## config.mk

```make
export PLATFORM = ihp-sg13g2
export DESIGN_NAME = sine_index_dispatcher
export DESIGN_NICKNAME = d
export VERILOG_FILES = /design/src/rtl/sine_index_dispatcher.sv
export SDC_FILE = /design/constraint.sdc
export NUM_CORES = 1
export LEC_CHECK = 0
export ABC_AREA = 0
export BUFFER_PORTS_ARGS = -buffer_cell sg13g2_buf_4
export CAP_MARGIN = 20
export CORE_MARGIN = 25
export CORE_UTILIZATION = 57
export CTS_CLUSTER_SIZE = 6
export DETAILED_ROUTE_END_ITERATION = 7
export GPL_ROUTABILITY_DRIVEN = 0
export PLACE_DENSITY = 0.89
export SYNTH_ARGS = -nofsm -noshare
export SYNTH_HDL_FRONTEND = slang
export SYNTH_SLANG_ARGS = --single-unit
export TNS_END_PERCENT = 50
```

## constraint.sdc

```tcl
create_clock -name clk -period 1.9 [get_ports clk]
set_input_delay 0.095 -clock clk [delete_from_list [all_inputs] [get_ports clk]]
set_output_delay 0.095 -clock clk [all_outputs]
set_load 0.02 [all_outputs]
```

## src/rtl/sine_index_dispatcher.sv

```systemverilog
// Per-period sine index dispatcher: fetches one index per carrier period and
// broadcasts it as two UART bytes to a masked set of links, with fire window.
//
// state      | meaning
// S_IDLE     | waiting for period tick
// S_REQ      | fetch request pulse, latch active channel set
// S_WAIT_IDX | waiting for fetched index
// S_SEND1    | byte 1 start held until all active links went busy
// S_DRAIN1   | waiting for active links to finish byte 1
// S_SEND2    | byte 2 start held until all active links went busy
// S_DRAIN2   | waiting for active links to finish byte 2
// S_DONE     | frame complete pulse
module sine_index_dispatcher #(
    parameter int NUM_CH    = 9,
    parameter int PERIOD    = 2400,
    parameter int SHOOT_LEN = 100,
    parameter int START_TO  = 64
) (
    input  logic              clk,
    input  logic              reset,
    input  logic              enable,
    input  logic [NUM_CH-1:0] ch_mask,
    output logic              req,
    input  logic              idx_valid,
    input  logic [11:0]       sin_index,
    input  logic [3:0]        uart_id,
    output logic [7:0]        data_to_tx,
    output logic [NUM_CH-1:0] start_tx,
    input  logic [NUM_CH-1:0] tx_busy,
    output logic              shoot,
    output logic              frame_done,
    output logic [NUM_CH-1:0] tx_fault,
    output logic              overrun
);
    localparam int CW = (PERIOD > 1) ? $clog2(PERIOD) : 1;
    localparam int TW = $clog2(START_TO + 1);
    localparam logic [CW-1:0] CNT_LAST = CW'(PERIOD - 1);
    localparam logic [TW-1:0] TO_LOAD  = TW'(START_TO - 1);

    typedef enum logic [2:0] {
        S_IDLE, S_REQ, S_WAIT_IDX, S_SEND1, S_DRAIN1, S_SEND2, S_DRAIN2, S_DONE
    } state_t;

    state_t            state, state_n;
    logic [CW-1:0]     cnt, cnt_n;
    logic [TW-1:0]     to_cnt, to_n;
    logic [NUM_CH-1:0] act, act_n, seen, seen_n, seen_all, fault_n;
    logic [11:0]       idx_l, idx_n;
    logic [3:0]        id_l, id_n;
    logic              tick, ovr_n;

    assign tick = enable && (cnt == CNT_LAST);

    always_comb begin
        cnt_n = '0;
        if (enable) begin
            cnt_n = (cnt == CNT_LAST) ? '0 : cnt + CW'(1);
        end
    end

    always_comb begin
        state_n  = state;
        act_n    = act;
        seen_n   = seen;
        to_n     = to_cnt;
        idx_n    = idx_l;
        id_n     = id_l;
        fault_n  = tx_fault;
        seen_all = seen | (tx_busy & act);
        // a tick while a frame is in flight is dropped, not queued
        ovr_n    = overrun | (tick && (state != S_IDLE));
        case (state)
            S_IDLE: begin
                if (tick) state_n = S_REQ;
            end
            S_REQ: begin
                act_n   = ch_mask & ~tx_fault;
                state_n = S_WAIT_IDX;
            end
            S_WAIT_IDX: begin
                if (idx_valid) begin
                    idx_n   = sin_index;
                    id_n    = uart_id;
                    seen_n  = '0;
                    to_n    = TO_LOAD;
                    state_n = S_SEND1;
                end
            end
            S_SEND1, S_SEND2: begin
                seen_n = seen_all;
                to_n   = to_cnt - TW'(1);
                if ((seen_all & act) == act) begin
                    state_n = (state == S_SEND1) ? S_DRAIN1 : S_DRAIN2;
                end else if (to_cnt == '0) begin
                    fault_n = tx_fault | (act & ~seen_all);
                    act_n   = act & seen_all;
                    state_n = (state == S_SEND1) ? S_DRAIN1 : S_DRAIN2;
                end
            end
            S_DRAIN1: begin
                if ((tx_busy & act) == '0) begin
                    seen_n  = '0;
                    to_n    = TO_LOAD;
                    state_n = S_SEND2;
                end
            end
            S_DRAIN2: begin
                if ((tx_busy & act) == '0) state_n = S_DONE;
            end
            S_DONE: begin
                state_n = S_IDLE;
            end
            default: begin
                state_n = S_IDLE;
            end
        endcase
    end

    // outputs are registered from the next-state values
    always_ff @(posedge clk) begin
        if (reset) begin
            state      <= S_IDLE;
            cnt        <= '0;
            to_cnt     <= '0;
            act        <= '0;
            seen       <= '0;
            idx_l      <= '0;
            id_l       <= '0;
            req        <= 1'b0;
            frame_done <= 1'b0;
            start_tx   <= '0;
            data_to_tx <= '0;
            shoot      <= 1'b0;
            tx_fault   <= '0;
            overrun    <= 1'b0;
        end else begin
            state      <= state_n;
            cnt        <= cnt_n;
            to_cnt     <= to_n;
            act        <= act_n;
            seen       <= seen_n;
            idx_l      <= idx_n;
            id_l       <= id_n;
            tx_fault   <= fault_n;
            overrun    <= ovr_n;
            req        <= (state_n == S_REQ);
            frame_done <= (state_n == S_DONE);
            shoot      <= enable && (cnt_n < CW'(SHOOT_LEN));
            start_tx   <= ((state_n == S_SEND1) || (state_n == S_SEND2)) ? act_n : '0;
            if (state_n == S_SEND1) begin
                data_to_tx <= {id_n, idx_n[11:8]};
            end else if (state_n == S_SEND2) begin
                data_to_tx <= idx_n[7:0];
            end
        end
    end
endmodule

```

After elaboration in Yosys (flattened, before gate mapping)
Cells that the tools add are included.
Operators by class
  add/subtract/negate cells: 2
  magnitude comparators: 1
  equal/unequal tests: 15
  muxes and demuxes: 25
  bitwise operators: 11
  reduce and logical (&&, ||, !) cells: 14
Operators with widths (count)
  12-bit 2-to-1 mux: 4
  9-bit AND: 4
  9-bit 2-to-1 mux: 4
  9-bit one-hot mux with 3 select lines: 1
  3-bit one-hot mux with 7 select lines: 1
  7-bit one-hot mux with 3 select lines: 1
  3-bit == test, second input constant: 6
  3-bit 2-to-1 mux: 6
  9-bit inverter: 2
  9-bit bitwise OR: 2
  9-bit one-hot mux with 2 select lines: 1
  8-bit 2-to-1 mux: 2
  7-bit 2-to-1 mux: 2
  12-bit by 1-bit adder with 12-bit output, second input constant: 1
  12-bit == test, second input constant: 1
  12-bit by 7-bit < comparator with 1-bit output, second input constant: 1
  3-bit by 2-bit == test with 1-bit output, second input constant: 3
  9-bit == test: 1
  9-bit logical NOT: 1
  4-bit 2-to-1 mux: 2
  7-bit logical NOT: 1
  7-bit by 1-bit subtractor with 7-bit output, second input constant: 1
  3-bit by 1-bit == test with 1-bit output, second input constant: 2
  3-bit AND reduction: 2
  10 further kinds: 16
Word-level totals
  bits in registers: 86
  input port bits: 38
  output and inout bits: 30

Logic depth before layout (Yosys ltp)
Gate-level depths: netlist of run 1.
  word-level depth: 10
  gate-level depth with buffers: 11
  mapped depth without buffers: 7

Worst setup path after synthesis of run 1
OpenSTA, ideal clock, no wires.
  kind: register to register
  start point: reg cnt[2]
  end point: reg data_to_tx[0]
  setup time: 0.139 ns
  arrival time: 1.335 ns
  setup slack: 0.426 ns
  stages on the path, launching flop included: 10
  path through: dfrbpq_1 nand4_1 nor2_2 and4_1 buf_8 a221oi_1 buf_4 or4_1 buf_4 a221oi_1
Between the ends
  cells in the longest elaborated chain, start to end: 6
  elaborated cells between the ends (all ways): 8
Ends and longest elaborated chain
  start: declaration: line 45  | logic [CW-1:0] cnt, cnt_n;
  start signal: assignment: line 138  | cnt <= cnt_n;
  12-bit == test (*): line 52  | assign tick = enable && (cnt == CNT_LAST);
  1-bit logical AND (*): line 52
  3-bit 2-to-1 mux (*): line 74  | if (tick) state_n = S_REQ;
  3-bit one-hot mux with 7 select lines (*): line 72  | case (state)
  3-bit by 2-bit == test with 1-bit output / 3-bit == test (equally long branches): line 150, 152
  8-bit 2-to-1 mux / 2-bit nonzero test (equally long branches)
  end signal: assignment: line 151  | data_to_tx <= {id_n, idx_n[11:8]};
  end signal: assignment: line 153  | data_to_tx <= idx_n[7:0];
  end: declaration: line 27  | output logic [7:0] data_to_tx,
Every way passes the cells marked *; elsewhere a longest branch is shown, timed or not.
A chain may end at the register's enable or synchronous reset.

Worst setup path after layout of run 1
  start point: reg to_cnt[0]
  end point: reg data_to_tx[7]
Between the ends
  cells in the longest elaborated chain, start to end: 6
  elaborated cells between the ends (all ways): 8
Ends and longest elaborated chain
  start: declaration: line 46  | logic [TW-1:0] to_cnt, to_n;
  start signal: assignment: line 139  | to_cnt <= to_n;
  7-bit logical NOT (*): line 94  | end else if (to_cnt == '0) begin
  3-bit 2-to-1 mux (*): line 94
  3-bit 2-to-1 mux (*): line 92  | if ((seen_all & act) == act) begin
  3-bit one-hot mux with 7 select lines (*): line 72
  3-bit by 2-bit == test with 1-bit output / 3-bit == test (equally long branches): line 150, 152
  8-bit 2-to-1 mux / 2-bit nonzero test (equally long branches)
Marked as above.

==> flow_results.xml, run 1 <==
<?xml version="1.0" encoding="UTF-8"?>
<metrics>
  <group name="synth">
    <metric name="yosys_warnings" unit="">1</metric>
    <metric name="netlist_instances" unit="">476</metric>
    <metric name="ys_types" unit="">35</metric>
    <metric name="ys_seq_elements" unit="">86</metric>
    <metric name="syn-mean-instance-area" unit="um2">16.7</metric>
    <metric name="seq_total_area_yosys" unit="%">53.1</metric>
    <metric name="synthesis.area" unit="um2">7930</metric>
  </group>
  <group name="global_route">
    <metric name="grt_max_degree" unit="">17</metric>
    <metric name="grt_first_pass_wirelength" unit="um">25600</metric>
    <metric name="globalRouteTotalUtil" unit="%">7.84</metric>
    <metric name="antenna_found_initial" unit="">0</metric>
    <metric name="number_of_global_route_vias_before_repair" unit="">3942</metric>
    <metric name="overflow" unit="">0</metric>
  </group>
  <group name="job">
    <metric name="max_cap_violations" unit="">0</metric>
  </group>
  <group name="pwr">
    <metric name="total_leakage_power" unit="uW">0.266</metric>
    <metric name="vdd.ir_drop.worst" unit="V">0.00676</metric>
    <metric name="power" unit="uW">5240</metric>
    <metric name="power_density" unit="nW/um2">514</metric>
  </group>
  <group name="sta">
    <metric name="clock-skew-final" unit="ns">0.00879</metric>
    <metric name="drv_fanout" unit="">1</metric>
    <metric name="setup-violations-final" unit="">0</metric>
    <metric name="tightestPinTransition" unit="ns">0.508</metric>
    <metric name="max-slew-margin-rel" unit="%">79.7</metric>
    <metric name="final_hold_viol_count" unit="">0</metric>
    <metric name="fmax" unit="MHz">590</metric>
    <metric name="final_period_minus_worst_setup_slack" unit="ns">1.69</metric>
    <metric name="rsz0062_at_grt" unit="">false</metric>
    <metric name="finalMaxSlewViolations" unit="">0</metric>
    <metric name="min_period_over_period" unit="%">89.2</metric>
    <metric name="setup_tns" unit="ns">0</metric>
  </group>
  <group name="setup_path">
    <metric name="crit_type" unit="">reg2reg</metric>
    <metric name="arrival" unit="ns">1.88</metric>
    <metric name="cp_top_family" unit="">compound AO/OA/AOI/OAI gates</metric>
    <metric name="critical_path_peak_fanout" unit="">8</metric>
    <metric name="crit_path_end_kind" unit="">register</metric>
    <metric name="worst-path-buf-inv" unit="">1</metric>
    <metric name="worst_path_most_repeated_cell" unit="">sg13g2_a221oi_1</metric>
    <metric name="cp_slowest_cell" unit="">sg13g2_a221oi_1</metric>
    <metric name="crit_path_max_incr_delay" unit="ns">0.33</metric>
    <metric name="crit_path_start_kind" unit="">register</metric>
    <metric name="crit_required" unit="ns">2.09</metric>
    <metric name="worstPathCellList" unit="">nor3_2, and2_1, a21oi_2, a221oi_1, buf_1, o21ai_1, a221oi_1</metric>
  </group>
  <group name="die">
    <metric name="boundaryPins" unit="">68</metric>
    <metric name="initial_core_util" unit="%">59.7</metric>
    <metric name="tap_cells" unit="">0</metric>
    <metric name="core.rowCount" unit="">30</metric>
    <metric name="die_area" unit="um2">28200</metric>
    <metric name="dieWidth" unit="um">168</metric>
    <metric name="floorplan.die.height" unit="um">168</metric>
    <metric name="fp.coreArea" unit="um2">13300</metric>
  </group>
  <group name="cts">
    <metric name="cts-htree-levels" unit="">4</metric>
    <metric name="cts_made_buffers" unit="">17</metric>
    <metric name="clock_path_buffers" unit="">2</metric>
    <metric name="path_clk_slew" unit="ns">0.04</metric>
    <metric name="clock-root-buffer" unit="">sg13g2_buf_4</metric>
    <metric name="clk-insertion-delay-late" unit="ns">0.34</metric>
    <metric name="cts.sink_count" unit="">86</metric>
    <metric name="tritoncts" unit="">built</metric>
  </group>
  <group name="route">
    <metric name="drt-wirelength-per-cell" unit="um">23.8</metric>
    <metric name="post-route-drc-count" unit="">0</metric>
    <metric name="wl" unit="um">16000</metric>
    <metric name="antenna_violating_nets_post_route" unit="">0</metric>
    <metric name="initialDrtViolationCount" unit="">318</metric>
    <metric name="viasPerCell" unit="">5.72</metric>
    <metric name="num_vias" unit="">3854</metric>
    <metric name="drt_pre_antenna_iters" unit="">5</metric>
  </group>
  <group name="status">
    <metric name="outcome" unit="">complete, but fails checks</metric>
    <metric name="violations" unit="">max-fanout violations</metric>
  </group>
  <group name="min_path">
    <metric name="timing.hold.worst.class" unit="">in2reg</metric>
  </group>
  <group name="cells_and_area">
    <metric name="post_route_cells_drive_above_1_share" unit="%">13.8</metric>
    <metric name="post_layout_nonfiller_instances" unit="">674</metric>
    <metric name="commonest_cells_after_routing_fill_and_taps_aside" unit="">sg13g2_dfrbpq_1 (86), sg13g2_tiehi (86), sg13g2_buf_4 (68), sg13g2_nor2_1 (49)</metric>
    <metric name="num-fill-cells" unit="">523</metric>
    <metric name="insertedDiodeCount" unit="">0</metric>
    <metric name="flow.area_growth_from_synthesis" unit="%">28.7</metric>
    <metric name="finish.net_count" unit="">704</metric>
  </group>
  <group name="place">
    <metric name="detailed_placement_wirelength_estimate" unit="um">12200</metric>
    <metric name="dp.cells" unit="">627</metric>
    <metric name="io_buffers" unit="">67</metric>
  </group>
</metrics>
[metrics by stage]
step / setup WS (ns) / instance area [um2] / hold WS [ns] / utilization, %
floorplan: 0.426 / 8550 / 0.209 / -
global placement: 0.348 / 9460 / 0.257 / 71.2
detailed placement: 0.179 / 9460 / 0.264 / 71.2
CTS: 0.156 / 10200 / 0.0000901 / 76.7
global route: 0.0465 / 10200 / 0.00183 / 76.9
finish: 0.205 / 10200 / 0.0159 / 76.9
[tightest hold or removal path: stages]
cell and delay, ns:
sg13g2_buf_4 0.06, sg13g2_a21oi_1 0.12, sg13g2_nor2_1 0.05
[synthesized netlist by cell type (all sizes together)]
cell type | number | area, um2
a22oi | 8 | 86.8
inv | 28 | 154
nand2b | 20 | 187
and2 | 17 | 154
o21ai | 31 | 281
a221oi | 12 | 174
dfrbpq | 86 | 4210
nor2 | 50 | 367
nand3 | 30 | 272
xor2 | 3 | 43.5
or3 | 1 | 12.7
and3 | 3 | 38.1
a21o | 4 | 50.8
a21oi | 38 | 350
nand2 | 18 | 131
tiehi | 1 | 7.26
buf | 34 | 305
nand3b | 4 | 50.8
nor4 | 5 | 54.4
and4 | 2 | 29.0
nor2b | 22 | 200
or4 | 2 | 29.0
mux2 | 17 | 308
nor3 | 18 | 178
xnor2 | 9 | 131
nand4 | 4 | 43.5
or2 | 9 | 81.6
[what timing repair did]
action | 4_1_cts | 5_1_grt
hold buffers | 17 | 0
setup buffers | 0 | 3
gates resized for setup | 0 | 0
endpoints found under the hold margin | 16 | 0
endpoints found under the setup margin | 0 | 3
[area by class of cell]
type / count / area [um2] / area share [%]
tie cells: 86 / 624 / 6.11
inverters: 28 / 154 / 1.51
clock buffers: 17 / 392 / 3.84
repair buffers: 120 / 1520 / 14.9
multi-input cells: 327 / 3250 / 31.9
flip-flops and latches: 86 / 4210 / 41.3
clock inverters: 10 / 54.4 / 0.533
[path summary, 6_finish.rpt]
check / to / from / slack [ns] / depth (start not counted)
setup / recovery: data_to_tx[7] / to_cnt[0] / 0.21 / 7
hold / removal: idx_l[5] / sin_index[5] / 0.02 / 3
hold reg to reg: seen[5] / seen[5] / 0.29 / 2
setup reg to reg: data_to_tx[7] / to_cnt[0] / 0.21 / 7
[cell families after synthesis]
| family | after synthesis | share of synthesized area (%) |
|---|---|---|
| AOI/OAI and AO/OA | 93 | 11.9 |
| buffers and inverters | 62 | 5.79 |
| other | 1 | 0.0915 |
| muxes | 17 | 3.89 |
| xor gates and xnor gates | 12 | 2.20 |
| and+or+nand+nor | 205 | 23.0 |
| DFF | 86 | 53.1 |
[routing by layer]
layer	GRT usage (%)	routed length [um]	vias to the layer above
Metal3	11.0	6160	159
Metal2	21.4	8950	1706
Metal1	-	-	1989
Metal5	0	0	-
Metal4	0.127	918	0
[power by group]
part	internal (uW)	total (uW)	switching, uW
Combinational	552	1350	793
Clock	651	1120	473
Sequential	2680	2780	95.2
Total	3880	5240	1360
[state kept, by name, summed over array words and instances (netlist names)]
register / cells
state: 3
start_tx: 9
seen: 9
cnt: 12
shoot: 1
overrun: 1
tx_fault: 9
frame_done: 1
to_cnt: 7
req: 1
data_to_tx: 8
act: 9
id_l: 4
idx_l: 12
No activity file was read; power rests on OpenSTA's default activity.
==> run 2, diff against run 1 <==
--- a/config.mk
+++ b/config.mk
@@ -6,7 +6,7 @@
 export NUM_CORES = 1
 export LEC_CHECK = 0
 export ABC_AREA = 0
-export BUFFER_PORTS_ARGS = -buffer_cell sg13g2_buf_4
+export BUFFER_PORTS_ARGS = -buffer_cell sg13g2_buf_1
 export CAP_MARGIN = 20
 export CORE_MARGIN = 25
 export CORE_UTILIZATION = 57
==> run 2 against run 1 <==
  * The run still ends with max-fanout violations unresolved
  * Non-clock buffer count down 4
  * Die area is the same
  * Core utilization down 3.9 points
  * Combinational power shrank 4%
  * Register-to-register slack got worse by 0.05 ns
  * Largest power group unchanged
  * First-iteration DRC count increased by 13%
==> flow_results.xml, run 2 (synthesis results as in run 1) <==
<?xml version="1.0" encoding="UTF-8"?>
<metrics>
  <group name="sta">
    <metric name="min_period_over_period" unit="%">92.5</metric>
    <metric name="fmax" unit="MHz">569</metric>
    <metric name="setup-violations-final" unit="">0</metric>
    <metric name="tightestPinTransition" unit="ns">0.407</metric>
    <metric name="final_hold_viol_count" unit="">0</metric>
    <metric name="drv_fanout" unit="">1</metric>
    <metric name="rsz0062_at_grt" unit="">false</metric>
    <metric name="final_period_minus_worst_setup_slack" unit="ns">1.76</metric>
    <metric name="final_critical_path_setup_slack" unit="ns">0.143</metric>
    <metric name="setup_tns" unit="ns">0</metric>
    <metric name="finalMaxSlewViolations" unit="">0</metric>
    <metric name="max-slew-margin-rel" unit="%">83.8</metric>
    <metric name="clock-skew-final" unit="ns">0.00411</metric>
  </group>
  <group name="place">
    <metric name="io_buffers" unit="">67</metric>
    <metric name="dp.cells" unit="">627</metric>
    <metric name="post-place-ws" unit="ns">0.232</metric>
    <metric name="placedInstanceArea" unit="um2">8980</metric>
    <metric name="detailed_placement_wirelength_estimate" unit="um">11900</metric>
  </group>
  <group name="route">
    <metric name="num_vias" unit="">3892</metric>
    <metric name="drt-wirelength-per-cell" unit="um">23.5</metric>
    <metric name="antenna_violating_nets_post_route" unit="">0</metric>
    <metric name="wl" unit="um">15700</metric>
    <metric name="post-route-drc-count" unit="">0</metric>
    <metric name="viasPerCell" unit="">5.81</metric>
    <metric name="initialDrtViolationCount" unit="">359</metric>
    <metric name="drt-metal2-wl" unit="um">8870</metric>
    <metric name="wl_metal3" unit="um">6080</metric>
    <metric name="detailroute.wirelength.metal4" unit="um">793</metric>
    <metric name="drt_pre_antenna_iters" unit="">5</metric>
  </group>
  <group name="setup_path">
    <metric name="crit_path_end_kind" unit="">register</metric>
    <metric name="arrival" unit="ns">1.94</metric>
    <metric name="crit_path_start_kind" unit="">input pin</metric>
    <metric name="crit_required" unit="ns">2.08</metric>
    <metric name="crit_type" unit="">in2reg</metric>
    <metric name="critical_path_peak_fanout" unit="">8</metric>
  </group>
  <group name="pwr">
    <metric name="power" unit="uW">5190</metric>
    <metric name="total_leakage_power" unit="uW">0.277</metric>
    <metric name="power_density" unit="nW/um2">536</metric>
    <metric name="vdd.ir_drop.worst" unit="V">0.0205</metric>
  </group>
  <group name="cells_and_area">
    <metric name="layout.cell_area.non_filler" unit="um2">9680</metric>
    <metric name="post_layout_nonfiller_instances" unit="">670</metric>
    <metric name="finish.net_count" unit="">700</metric>
    <metric name="flow.area_growth_from_synthesis" unit="%">22.1</metric>
    <metric name="most_common_cell_after_layout_fill_and_taps_aside" unit="">sg13g2_buf_1</metric>
    <metric name="commonest_cells_after_routing_fill_and_taps_aside" unit="">sg13g2_buf_1 (97), sg13g2_dfrbpq_1 (86), sg13g2_tiehi (86), sg13g2_nor2_1 (49)</metric>
    <metric name="post_route_cells_drive_above_1_share" unit="%">3.88</metric>
    <metric name="insertedDiodeCount" unit="">0</metric>
    <metric name="reg.largest.list" unit="">cnt: 12 flops, idx_l: 12 flops</metric>
  </group>
  <group name="cts">
    <metric name="clock_path_buffers" unit="">2</metric>
    <metric name="tritoncts" unit="">built</metric>
    <metric name="clock-root-buffer" unit="">sg13g2_buf_4</metric>
    <metric name="cts_made_buffers" unit="">17</metric>
    <metric name="cts.sink_count" unit="">86</metric>
    <metric name="post-cts-setup-buffer-count" unit="">0</metric>
    <metric name="path_clk_slew" unit="ns">0.03</metric>
    <metric name="clk-insertion-delay-late" unit="ns">0.34</metric>
    <metric name="cts-htree-levels" unit="">4</metric>
  </group>
  <group name="global_route">
    <metric name="grt_max_degree" unit="">17</metric>
    <metric name="grt_first_pass_wirelength" unit="um">25000</metric>
    <metric name="overflow" unit="">0</metric>
    <metric name="number_of_global_route_vias_before_repair" unit="">3829</metric>
    <metric name="globalRouteTotalUtil" unit="%">7.70</metric>
    <metric name="antenna_found_initial" unit="">0</metric>
  </group>
  <group name="status">
    <metric name="outcome" unit="">complete, but fails checks</metric>
    <metric name="violations" unit="">max-fanout violations</metric>
  </group>
  <group name="die">
    <metric name="boundaryPins" unit="">68</metric>
    <metric name="die_area" unit="um2">28200</metric>
    <metric name="dieWidth" unit="um">168</metric>
    <metric name="initial_core_util" unit="%">59.7</metric>
    <metric name="tap_cells" unit="">0</metric>
    <metric name="floorplan.die.height" unit="um">168</metric>
    <metric name="core.rowCount" unit="">30</metric>
    <metric name="fp.coreArea" unit="um2">13300</metric>
  </group>
  <group name="min_path">
    <metric name="timing.hold.worst.class" unit="">in2reg</metric>
  </group>
  <group name="job">
    <metric name="max_cap_violations" unit="">0</metric>
  </group>
</metrics>
run 2: path summary, 6_finish.rpt:
path,startpoint,to,slack [ns],cells past startpoint
min reg2reg,seen[2],seen[2],0.29,2
max,tx_busy[6],data_to_tx[4],0.14,11
max reg2reg,seen[7],data_to_tx[4],0.16,9
min,reset,to_cnt[5],0.01,2
run 2: per-stage QoR:
step / utilization, % / hold WS [ns]
after detailed placement: 67.6 / 0.285
final: 72.9 / 0.0104
after floorplan: - / 0.209
after global routing: 72.9 / 0.0142
after CTS: 72.9 / 0.00508
after global placement: 67.6 / 0.280
run 2: final cells by class:
cell class / count / area [um2]
multi-input combinational: 327 / 3250
fill: 608 / 3600
inverter: 28 / 154
sequential: 86 / 4210
tie: 86 / 624
timing repair buffer: 116 / 992
clock buffer: 17 / 392
clock inverter: 10 / 54.4
run 2: what timing repair did:
action,4_1_cts,5_1_grt
hold buffers,16,0
endpoints found under the hold margin,16,0
gates resized for setup,0,0
run 2: where the power goes:
group          switching (uW)  internal, uW
logic                     792           497
registers                95.4          2680
clock network             472           651
run 2: metal layers:
metal / up-vias / global-route usage [%] / part of all wire (%)
Metal4: 0 / 0.285 / 5.0
Metal3: 147 / 10.4 / 39
Metal1: 1982 / - / -
Metal2: 1763 / 21.4 / 56
Metal5: - / 0 / 0
run 2: worst max-delay path, cell delays in order:
cell and delay [ns]:
sg13g2_dlygate4sd3_1 0.35, sg13g2_buf_1 0.11, sg13g2_nor2_1 0.08, sg13g2_a22oi_1 0.18, sg13g2_and2_1 0.16, sg13g2_a21oi_2 0.10, sg13g2_a221oi_1 0.26, sg13g2_buf_1 0.21
sg13g2_buf_1 0.16, sg13g2_o21ai_1 0.09, sg13g2_a221oi_1 0.15
==> run 3, diff against run 2 <==
--- a/config.mk
+++ b/config.mk
@@ -9,11 +9,11 @@
 export BUFFER_PORTS_ARGS = -buffer_cell sg13g2_buf_1
 export CAP_MARGIN = 20
 export CORE_MARGIN = 25
-export CORE_UTILIZATION = 57
+export CORE_UTILIZATION = 50
 export CTS_CLUSTER_SIZE = 6
 export DETAILED_ROUTE_END_ITERATION = 7
 export GPL_ROUTABILITY_DRIVEN = 0
-export PLACE_DENSITY = 0.89
+export PLACE_DENSITY = 0.8
 export SYNTH_ARGS = -nofsm -noshare
 export SYNTH_HDL_FRONTEND = slang
 export SYNTH_SLANG_ARGS = --single-unit
==> run 3 against run 2 <==
  * Highest routed layer unchanged
  * Maximum frequency is 0.90% higher
  * Critical path type is now reg2reg
  * Critical path depth is 3 lower
  * Setup slack better by 0.016 ns
  * The run still ends with max-fanout violations unresolved
  * Sequential cell count stayed put
  * Register-to-register slack hardly changed
  * Clock skew is 0.0011 ns higher
  * Power is 0.30% higher
  * Combinational power hardly changed
==> flow_results.xml, run 3 (synthesis results as in run 1) <==
<?xml version="1.0" encoding="UTF-8"?>
<metrics>
  <group name="status">
    <metric name="outcome" unit="">complete, but fails checks</metric>
    <metric name="violations" unit="">max-fanout violations</metric>
  </group>
  <group name="die">
    <metric name="boundaryPins" unit="">68</metric>
    <metric name="core.rowCount" unit="">32</metric>
    <metric name="die_area" unit="um2">31000</metric>
    <metric name="floorplan.die.height" unit="um">176</metric>
    <metric name="dieWidth" unit="um">176</metric>
    <metric name="tap_cells" unit="">0</metric>
    <metric name="fp.coreArea" unit="um2">15200</metric>
    <metric name="initial_core_util" unit="%">52.3</metric>
  </group>
  <group name="cells_and_area">
    <metric name="reg.largest.list" unit="">cnt: 12 flops, idx_l: 12 flops</metric>
    <metric name="num-fill-cells" unit="">768</metric>
    <metric name="ff_latch_area" unit="um2">4210</metric>
    <metric name="insertedDiodeCount" unit="">0</metric>
    <metric name="commonest_cells_after_routing_fill_and_taps_aside" unit="">sg13g2_buf_1 (100), sg13g2_dfrbpq_1 (86), sg13g2_tiehi (86), sg13g2_nor2_1 (49)</metric>
    <metric name="layout.cell_area.non_filler" unit="um2">9730</metric>
    <metric name="finish.net_count" unit="">704</metric>
    <metric name="post_layout_nonfiller_instances" unit="">674</metric>
    <metric name="most_common_cell_after_layout_fill_and_taps_aside" unit="">sg13g2_buf_1</metric>
    <metric name="post_route_cells_drive_above_1_share" unit="%">3.71</metric>
    <metric name="multi_input_area" unit="um2">3250</metric>
    <metric name="flow.area_growth_from_synthesis" unit="%">22.6</metric>
  </group>
  <group name="setup_path">
    <metric name="crit_path_end_kind" unit="">register</metric>
    <metric name="cp_slowest_cell" unit="">sg13g2_a221oi_1</metric>
    <metric name="crit_required" unit="ns">2.09</metric>
    <metric name="reg2reg_from" unit="">to_cnt[6]</metric>
    <metric name="cp_top_family" unit="">compound AO/OA/AOI/OAI gates</metric>
    <metric name="crit_path_max_incr_delay" unit="ns">0.25</metric>
    <metric name="arrival" unit="ns">1.93</metric>
    <metric name="critical_path_peak_fanout" unit="">8</metric>
    <metric name="worst-path-buf-inv" unit="">2</metric>
    <metric name="worst_setup_path_startpoint" unit="">to_cnt[6]</metric>
    <metric name="worstPathCellList" unit="">nor4_1, and2_1, a21oi_2, a221oi_1, buf_1, buf_1, o21ai_1, a221oi_1</metric>
    <metric name="crit_path_start_kind" unit="">register</metric>
    <metric name="crit_type" unit="">reg2reg</metric>
  </group>
  <group name="cts">
    <metric name="clk-insertion-delay-late" unit="ns">0.34</metric>
    <metric name="cts_made_buffers" unit="">17</metric>
    <metric name="cts-htree-levels" unit="">4</metric>
    <metric name="path_clk_slew" unit="ns">0.04</metric>
    <metric name="cts.sink_count" unit="">86</metric>
    <metric name="tritoncts" unit="">built</metric>
    <metric name="clock-root-buffer" unit="">sg13g2_buf_4</metric>
    <metric name="clock_path_buffers" unit="">2</metric>
  </group>
  <group name="global_route">
    <metric name="globalRouteTotalUtil" unit="%">7.05</metric>
    <metric name="antenna_found_initial" unit="">0</metric>
    <metric name="overflow" unit="">0</metric>
    <metric name="grt_first_pass_wirelength" unit="um">25200</metric>
    <metric name="number_of_global_route_vias_before_repair" unit="">3910</metric>
    <metric name="grt_max_degree" unit="">17</metric>
  </group>
  <group name="sta">
    <metric name="drv_fanout" unit="">1</metric>
    <metric name="min_period_over_period" unit="%">91.7</metric>
    <metric name="rsz0062_at_grt" unit="">false</metric>
    <metric name="final_hold_viol_count" unit="">0</metric>
    <metric name="fmax" unit="MHz">574</metric>
    <metric name="setup_tns" unit="ns">0</metric>
    <metric name="tightestPinTransition" unit="ns">0.352</metric>
    <metric name="clock-skew-final" unit="ns">0.00523</metric>
    <metric name="finalMaxSlewViolations" unit="">0</metric>
    <metric name="final_critical_path_setup_slack" unit="ns">0.158</metric>
    <metric name="setup-violations-final" unit="">0</metric>
    <metric name="final_period_minus_worst_setup_slack" unit="ns">1.74</metric>
    <metric name="max-slew-margin-rel" unit="%">85.9</metric>
  </group>
  <group name="route">
    <metric name="viasPerCell" unit="">5.59</metric>
    <metric name="wl_metal3" unit="um">6240</metric>
    <metric name="drt_pre_antenna_iters" unit="">5</metric>
    <metric name="detailroute.wirelength.metal4" unit="um">689</metric>
    <metric name="wl" unit="um">15600</metric>
    <metric name="num_vias" unit="">3769</metric>
    <metric name="drt-metal2-wl" unit="um">8630</metric>
    <metric name="uppermost_layer_routed" unit="">Metal4</metric>
    <metric name="drt-wirelength-per-cell" unit="um">23.1</metric>
    <metric name="post-route-drc-count" unit="">0</metric>
    <metric name="antenna_violating_nets_post_route" unit="">0</metric>
    <metric name="initialDrtViolationCount" unit="">335</metric>
  </group>
  <group name="job">
    <metric name="max_cap_violations" unit="">0</metric>
  </group>
  <group name="place">
    <metric name="detailed_placement_wirelength_estimate" unit="um">12100</metric>
    <metric name="dp.cells" unit="">626</metric>
    <metric name="post-place-ws" unit="ns">0.222</metric>
    <metric name="io_buffers" unit="">67</metric>
    <metric name="placedInstanceArea" unit="um2">8960</metric>
  </group>
  <group name="pwr">
    <metric name="switching_power" unit="uW">1360</metric>
    <metric name="internal_power" unit="uW">3840</metric>
    <metric name="power_frac_seq" unit="%">53.3</metric>
    <metric name="p_sw_share" unit="%">26.2</metric>
    <metric name="combinationalPowerShare" unit="%">25.0</metric>
    <metric name="total_leakage_power" unit="uW">0.386</metric>
    <metric name="clockPowerShare" unit="%">21.7</metric>
    <metric name="power_density" unit="nW/um2">535</metric>
    <metric name="vdd.ir_drop.worst" unit="V">0.0126</metric>
  </group>
  <group name="min_path">
    <metric name="timing.hold.worst.class" unit="">in2reg</metric>
    <metric name="timing.hold.worst.start" unit="">sin_index[6]</metric>
  </group>
</metrics>
[run 3: cell types whose count changed in the layout (fill, tap and decap cells not counted)]
cell / previous run / this run
sg13g2_dlygate4sd3_1: 16 / 18
sg13g2_buf_1: 97 / 100
sg13g2_buf_2: 3 / 2
[run 3: area by class of cell]
type                    instances  share of cell area, %
clock buffers                  17                   4.03
clock inverters                10                  0.559
inverters                      28                   1.59
multi-input cells             327                   33.4
flip-flops and latches         86                   43.3
tie cells                      86                   6.42
repair buffers                120                   10.7
[run 3: final timing paths]
| check | endpoint | slack (ns) | cells after the start |
|---|---|---|---|
| worst min-delay path | idx_l[6] | 0.03 | 3 |
| worst max-delay path | data_to_tx[6] | 0.16 | 8 |
| worst min register to register | seen[2] | 0.30 | 2 |
| worst max register to register | data_to_tx[6] | 0.16 | 8 |
[run 3: per-stage QoR]
stage	power, uW	utilization (%)	hold slack [ns]
2_1_floorplan	3750	-	0.209
3_3_place_gp	3960	59.2	0.279
3_5_place_dp	4020	59.2	0.288
4_1_cts	5170	64.0	0.0213
5_1_grt	5470	64.2	0.00524
6_report	5200	64.2	0.0336
[run 3: tightest hold or removal path, delay by kind of cell]
kind | cells | cell delay [ns]
simple gates | 1 | 0.07
mux | 1 | 0.12
buf+inv | 1 | 0.05
[run 3: repair_timing]
action,CTS,global route
setup buffers,0,3
hold buffers,18,0
setup endpoints to repair,0,2
gates resized for setup,0,0
endpoints found under the hold margin,18,0
[run 3: power by group through the flow]
stage,clock network [uW],logic (uW),registers [uW]
6_report,1130,1300,2770
5_1_grt,1230,1450,2790
4_1_cts,1140,1250,2770
2_1_floorplan,0,977,2780
3_3_place_gp,0,1170,2790
3_5_place_dp,0,1220,2800
[run 3: layer usage]
metal   global-route usage (%)  vias up
Metal3                    10.2      130
Metal2                    19.0     1647
Metal1                       -     1992
Metal5                       0        -
Metal4                  0.0432        0
